===== src/rtl/ln_fixed.sv =====
// Sequential natural logarithm: unsigned Q16.8 in, signed Q16.8 out.
// Normalise to m*2^k, extract log2(m) by repeated squaring, then scale by ln2.
module ln_fixed #(
    parameter int W         = 24,
    parameter int M         = 24,
    parameter int I_FRAC    = 8,
    parameter int FRAC_BITS = 12,
    parameter int LN2_Q16   = 45426
) (
    input  logic         CLK,
    input  logic         RST,
    input  logic         i_ce,
    input  logic         i_start,
    input  logic [W-1:0] i_val,
    output logic [M-1:0] o_ln,
    output logic         busy,
    output logic         done,
    output logic         error
);

    typedef enum logic [1:0] {IDLE, NORM, FRAC, SCALE} state_t;

    localparam int KW    = 6;                       // holds k in -8..15
    localparam int CW    = $clog2(FRAC_BITS + 1);
    localparam int LW    = KW + FRAC_BITS;
    localparam int PW    = LW + 18;
    localparam int SHIFT = FRAC_BITS + 16 - I_FRAC;

    localparam logic signed [KW-1:0] K_INIT = KW'(W - 1 - I_FRAC);
    localparam logic signed [PW-1:0] LN2_S  = PW'(LN2_Q16);

    state_t                 state_q, state_d;
    logic [W-1:0]           m_q, m_d;
    logic signed [KW-1:0]   k_q, k_d;
    logic [FRAC_BITS-1:0]   f_q, f_d;
    logic [CW-1:0]          cnt_q, cnt_d;
    logic [M-1:0]           o_ln_d;
    logic                   error_d, done_d;

    logic [W:0]             sq_top;
    logic signed [LW-1:0]   l_val;
    logic signed [PW-1:0]   prod;
    logic [M-1:0]           scaled;

    // Top W+1 bits of m*m (Q2.(2W-2)); bit W decides whether the square reached 2.
    assign sq_top = (W+1)'(({{W{1'b0}}, m_q} * {{W{1'b0}}, m_q}) >> (W - 1));

    // k in the integer bits and f as the fraction is exactly (k <<< FRAC_BITS) + f.
    assign l_val  = $signed({k_q, f_q});
    assign prod   = $signed({{(PW-LW){l_val[LW-1]}}, l_val}) * LN2_S;
    assign scaled = M'(prod >>> SHIFT);

    assign busy = (state_q != IDLE);

    always_comb begin
        // NOTE: every output gets a default first so no path leaves one unassigned (no latches).
        state_d = state_q;
        m_d     = m_q;
        k_d     = k_q;
        f_d     = f_q;
        cnt_d   = cnt_q;
        o_ln_d  = o_ln;
        error_d = error;
        done_d  = 1'b0;
        unique case (state_q)
            IDLE: begin
                if (i_start) begin
                    error_d = 1'b0;
                    if (i_val == '0) begin
                        error_d = 1'b1;
                        o_ln_d  = '0;
                        done_d  = 1'b1;
                    end else begin
                        m_d     = i_val;
                        k_d     = K_INIT;
                        state_d = NORM;
                    end
                end
            end
            NORM: begin
                if (!m_q[W-1]) begin
                    m_d = m_q << 1;
                    k_d = k_q - KW'(1);
                end else begin
                    cnt_d   = CW'(FRAC_BITS);
                    f_d     = '0;
                    state_d = FRAC;
                end
            end
            FRAC: begin
                m_d   = sq_top[W] ? sq_top[W:1] : sq_top[W-1:0];
                f_d   = {f_q[FRAC_BITS-2:0], sq_top[W]};
                cnt_d = cnt_q - CW'(1);
                if (cnt_q == CW'(1))
                    state_d = SCALE;
            end
            SCALE: begin
                o_ln_d  = scaled;
                done_d  = 1'b1;
                state_d = IDLE;
            end
            default: state_d = IDLE;
        endcase
    end

    // NOTE: sequential state uses non-blocking assignments so all registers update together.
    always_ff @(posedge CLK) begin
        if (RST) begin
            state_q <= IDLE;
            m_q     <= '0;
            k_q     <= '0;
            f_q     <= '0;
            cnt_q   <= '0;
            o_ln    <= '0;
            error   <= 1'b0;
            done    <= 1'b0;
        end else begin
            // done is a pulse: it drops even on edges where the clock enable is low.
            done <= done_d & i_ce;
            if (i_ce) begin
                state_q <= state_d;
                m_q     <= m_d;
                k_q     <= k_d;
                f_q     <= f_d;
                cnt_q   <= cnt_d;
                o_ln    <= o_ln_d;
                error   <= error_d;
            end
        end
    end

endmodule


===== config.mk =====
export PLATFORM = asap7
export DESIGN_NAME = ln_fixed
export DESIGN_NICKNAME = d
export VERILOG_FILES = /design/src/rtl/ln_fixed.sv
export SDC_FILE = /design/constraint.sdc
export NUM_CORES = 2
export LEC_CHECK = 0
export BUFFER_PORTS_ARGS = -buffer_cell BUFx2_ASAP7_75t_R
export CAP_MARGIN = 20
export CORE_MARGIN = 1
export CORE_UTILIZATION = 48
export CORNER = TC
export CTS_BUF_LIST = BUFx4_ASAP7_75t_R
export CTS_CLUSTER_SIZE = 14
export DETAILED_ROUTE_END_ITERATION = 8
export HOLD_SLACK_MARGIN = 10.0
export PLACE_DENSITY = 0.63
export RECOVER_POWER = 50
export SETUP_SLACK_MARGIN = 40.0
export SYNTH_ARGS = -nofsm -noshare
export SYNTH_HDL_FRONTEND = slang
export SYNTH_SLANG_ARGS = --single-unit

===== constraint.sdc =====
# times in ps, capacitances in fF
create_clock -name CLK -period 1360 [get_ports CLK]
set_input_delay 136 -clock CLK [delete_from_list [all_inputs] [get_ports CLK]]
set_output_delay 136 -clock CLK [all_outputs]
set_load 2 [all_outputs]

==> results.toml <==
[run_status]
status = "finished, final reports clean"

[timing]
fin_crit_sh_pct = 89.71
slew_headroom_pct = 22.20
final-hold-violation-count = 0
fin_skew_ps = 5.629
fin_tns_setup_ps = 0
postLayoutSetupSlackWorst_ps = 140.0
setup_viol = 0
tightest_slew_ps = 249.0
rsz0062_at_grt = "no"
period_needed_ps = 1220
slew_violations = 0
max_freq_ghz = 0.8197

[setup_path]
crit_type = "reg -> reg"
worstReg2RegEnd = "m_q[13]"
cp-end-kind = "flip-flop"
path_max_fanout = 20
worstRegToRegCells = 24
r2r_slack_ps = 140
cp.required_ps = 1416
cp.arrival_ps = 1276
startpoint_type = "flip-flop"
r2r-start = "m_q[13]"

[power_and_ir_drop]
p_leak_uw = 0.3510
power_density_nw_per_um2 = 1366
vdd_ir_drop_max_mv = 1.161
power.switching_uw = 242.6
swShare_pct = 50.49
p_int_uw = 237.5
seqPwrFrac_pct = 15.3
pwr-share-comb_pct = 76.5
p_clk_share_pct = 8.2

[logic_synthesis]
post-synth-top-area-fraction_pct = 22.06
ys_top_cells_by_count = "INVx1 (612), FAx1 (376), XNOR2x2 (331)"
ys_seq_area_share_pct = 5.365
syn_avg_cell_area_sq_um = 0.1142
synth_cell_types = 45
ys_warn_count = 1
yosysTopAreaCell = "FAx1"
synth_top_cells_by_area = "FAx1 (22%), XNOR2x2 (15%), INVx1 (7.7%)"
synthArstFlopShare_pct = 0
syn_inst = 3047
syn_nets = 3451
ys.flop_type = "DFFHQNx1"
syn-cell-area_sq_um = 347.8
synth.most_common_cell = "INVx1"
ys_seq_elements = 64

[cts]
cts_setup_buffers = 0
clock-sinks = 64
clk_latency_ps = 66
cts_buffer_depth = 2
cts_resized = 0
cts_tree = "done"
numCtsBuffers = 9
clk_pin_slew_ps = 26
cts_hold_buf = 0
htreeDepth = 3
root_buffer = "BUFx4"

[routing]
m2_length_mm = 2.906
drtIter0Drc = 634
vias_per_cell = 7.497
route.m4.wl_um = 616
m3_length_mm = 4.129
dr.pass1.iters = 4
antenna_left = 0
totalWireLength_mm = 7.787
vias = 24260
drcViolationCount = 0
wl_per_cell_um = 2.406

[global_routing]
overflow = 0
grt_pass1_vias = 23100
grt_use_total_pct = 11.28
grt_max_degree = 75
grt_pass1_wl_mm = 12.27

[layout]
instances_no_fill = 3236
multiInputGateArea_sq_um = 289.6
seq_area_sq_um = 18.66
drive_gt1_share_pct = 38.32
fillers = 3791
area_growth_pct = 1.086
antenna_cells = 0
nets = 3387

[die]
floorplan.rows = 99
die_y_um = 28.92
ioPinCount = 55
core_sq_um = 718.8
initial_core_util_pct = 48.39
die-area_sq_um = 836.3
fp.dieW_um = 28.92

[hold_path]
worstHoldPathCells = 2
hold-path-endpoint = "o_ln[11]"
min-delay-path-class = "reg -> reg"
hp-start = "o_ln[11]"

[place]
numPortBuffers = 54
dp_hpwl_mm = 6.364
dp_slack_ps = 154.9
gp_congestion = 0.6234
dp.cells = 3220

[run]
drv_cap = 0
[area by class of cell]
cell class,instances,share of cell area (%)
Multi-Input combinational cell,2203,82.37
Tap cell,248,2.057
Timing Repair Buffer,93,2.218
Clock buffer,9,0.2612
Inverter,612,7.617
Clock inverter,7,0.1700
Sequential cell,64,5.308
[layout by cell type (no fill, tap or decap), drive strengths merged]
| cell | n |
|---|---|
| AO221 | 31 |
| NAND3 | 7 |
| AOI211 | 9 |
| AO22 | 10 |
| AND2 | 131 |
| OA33 | 7 |
| BUF | 102 |
| OA31 | 5 |
| AO31 | 4 |
| OA222 | 1 |
| AO32 | 35 |
| NOR3 | 2 |
| OAI22 | 16 |
| AO222 | 1 |
| OA22 | 13 |
| OR4 | 20 |
| MAJ | 148 |
| AND5 | 2 |
| OAI21 | 23 |
| OA21 | 76 |
| AOI21 | 30 |
| OA211 | 46 |
| AND4 | 3 |
| OR2 | 148 |
| OR3 | 67 |
| NOR2 | 273 |
| OA221 | 1 |
| FA | 376 |
| DFFHQN | 64 |
| XNOR2 | 332 |
| AO21 | 97 |
| AOI221 | 2 |
| AND3 | 48 |
| AOI22 | 5 |
| OR5 | 4 |
| XOR2 | 121 |
| INV | 619 |
| NAND2 | 109 |
[power by group through the flow]
stage	clock (uW)	combinational, uW	sequential (uW)
after floorplan	0	344	63.8
after global placement	0	364	75.4
after detailed placement	0	367	75.4
after CTS	39.9	368	73.1
after global routing	41.9	384	73.7
final	39.4	368	73.3
[how the worst max path moves through the flow]
| stage | start | end | cells after the start |
|---|---|---|---|
| 2_1_floorplan | m_q[6] | m_q[3] | 30 |
| 3_3_place_gp | m_q[13] | m_q[10] | 24 |
| 3_5_place_dp | m_q[13] | m_q[13] | 24 |
| 4_1_cts | m_q[13] | m_q[13] | 24 |
| 5_1_grt | m_q[13] | m_q[13] | 24 |
| 6_report | m_q[13] | m_q[13] | 24 |
[through the flow]
| step | cell area (sq um) | total power, uW | hold WS, ps | util (%) |
|---|---|---|---|---|
| after floorplan | 347.8 | 408.2 | 60.15 | - |
| after global placement | 350.1 | 439.8 | 63.19 | 48.71 |
| after detailed placement | 350.1 | 442.9 | 64.55 | 48.71 |
| after CTS | 351.6 | 481.0 | 64.46 | 48.92 |
| after global routing | 351.6 | 499.7 | 66.52 | 48.91 |
| final | 351.6 | 480.5 | 63.95 | 48.91 |
[logic make-up (layout without fill, tap and decap cells)]
family	count (synthesis)	in the layout	share of synthesized area [%]
buf+inv	780	721	11.37
xor+xnor	453	453	20.89
compound gates	412	412	13.88
fa+ha+maj	524	524	27.65
flops	64	64	5.365
simple gates	814	814	20.84
[metal layers]
layer / vias up / global-route usage [%] / part of all wire, %
M1: 8519 / - / -
M2: 14290 / 27.05 / 37
M3: 1327 / 24.91 / 53
M4: 125 / 1.195 / 7.9
M5: 0 / 1.157 / 1.7
M6: 0 / 0 / 0
M7: - / 0 / 0
[worst max-delay path, cell delays in order (launching register included)]
cell	delay, ps
DFFHQNx1	141
OR2x2	56
FAx1	105
FAx1	62
INVx1	24
FAx1	44
INVx1	20
FAx1	52
INVx1	24
FAx1	44
INVx1	20
FAx1	43
INVx1	19
FAx1	128
MAJx2	61
MAJx2	30
AND3x1	18
OA211x2	40
OR4x1	47
OA22x2	33
XOR2x2	54
AND2x2	50
AO221x1	36
AO21x1	17
AO32x1	25
[registers in the layout (all words and copies together), names as in the netlist]
signal / count
done: 1
o_ln: 14
state_q: 2
f_q: 12
cnt_q: 4
k_q: 6
m_q: 24
error: 1
Power figures use the tool's default switching activity.
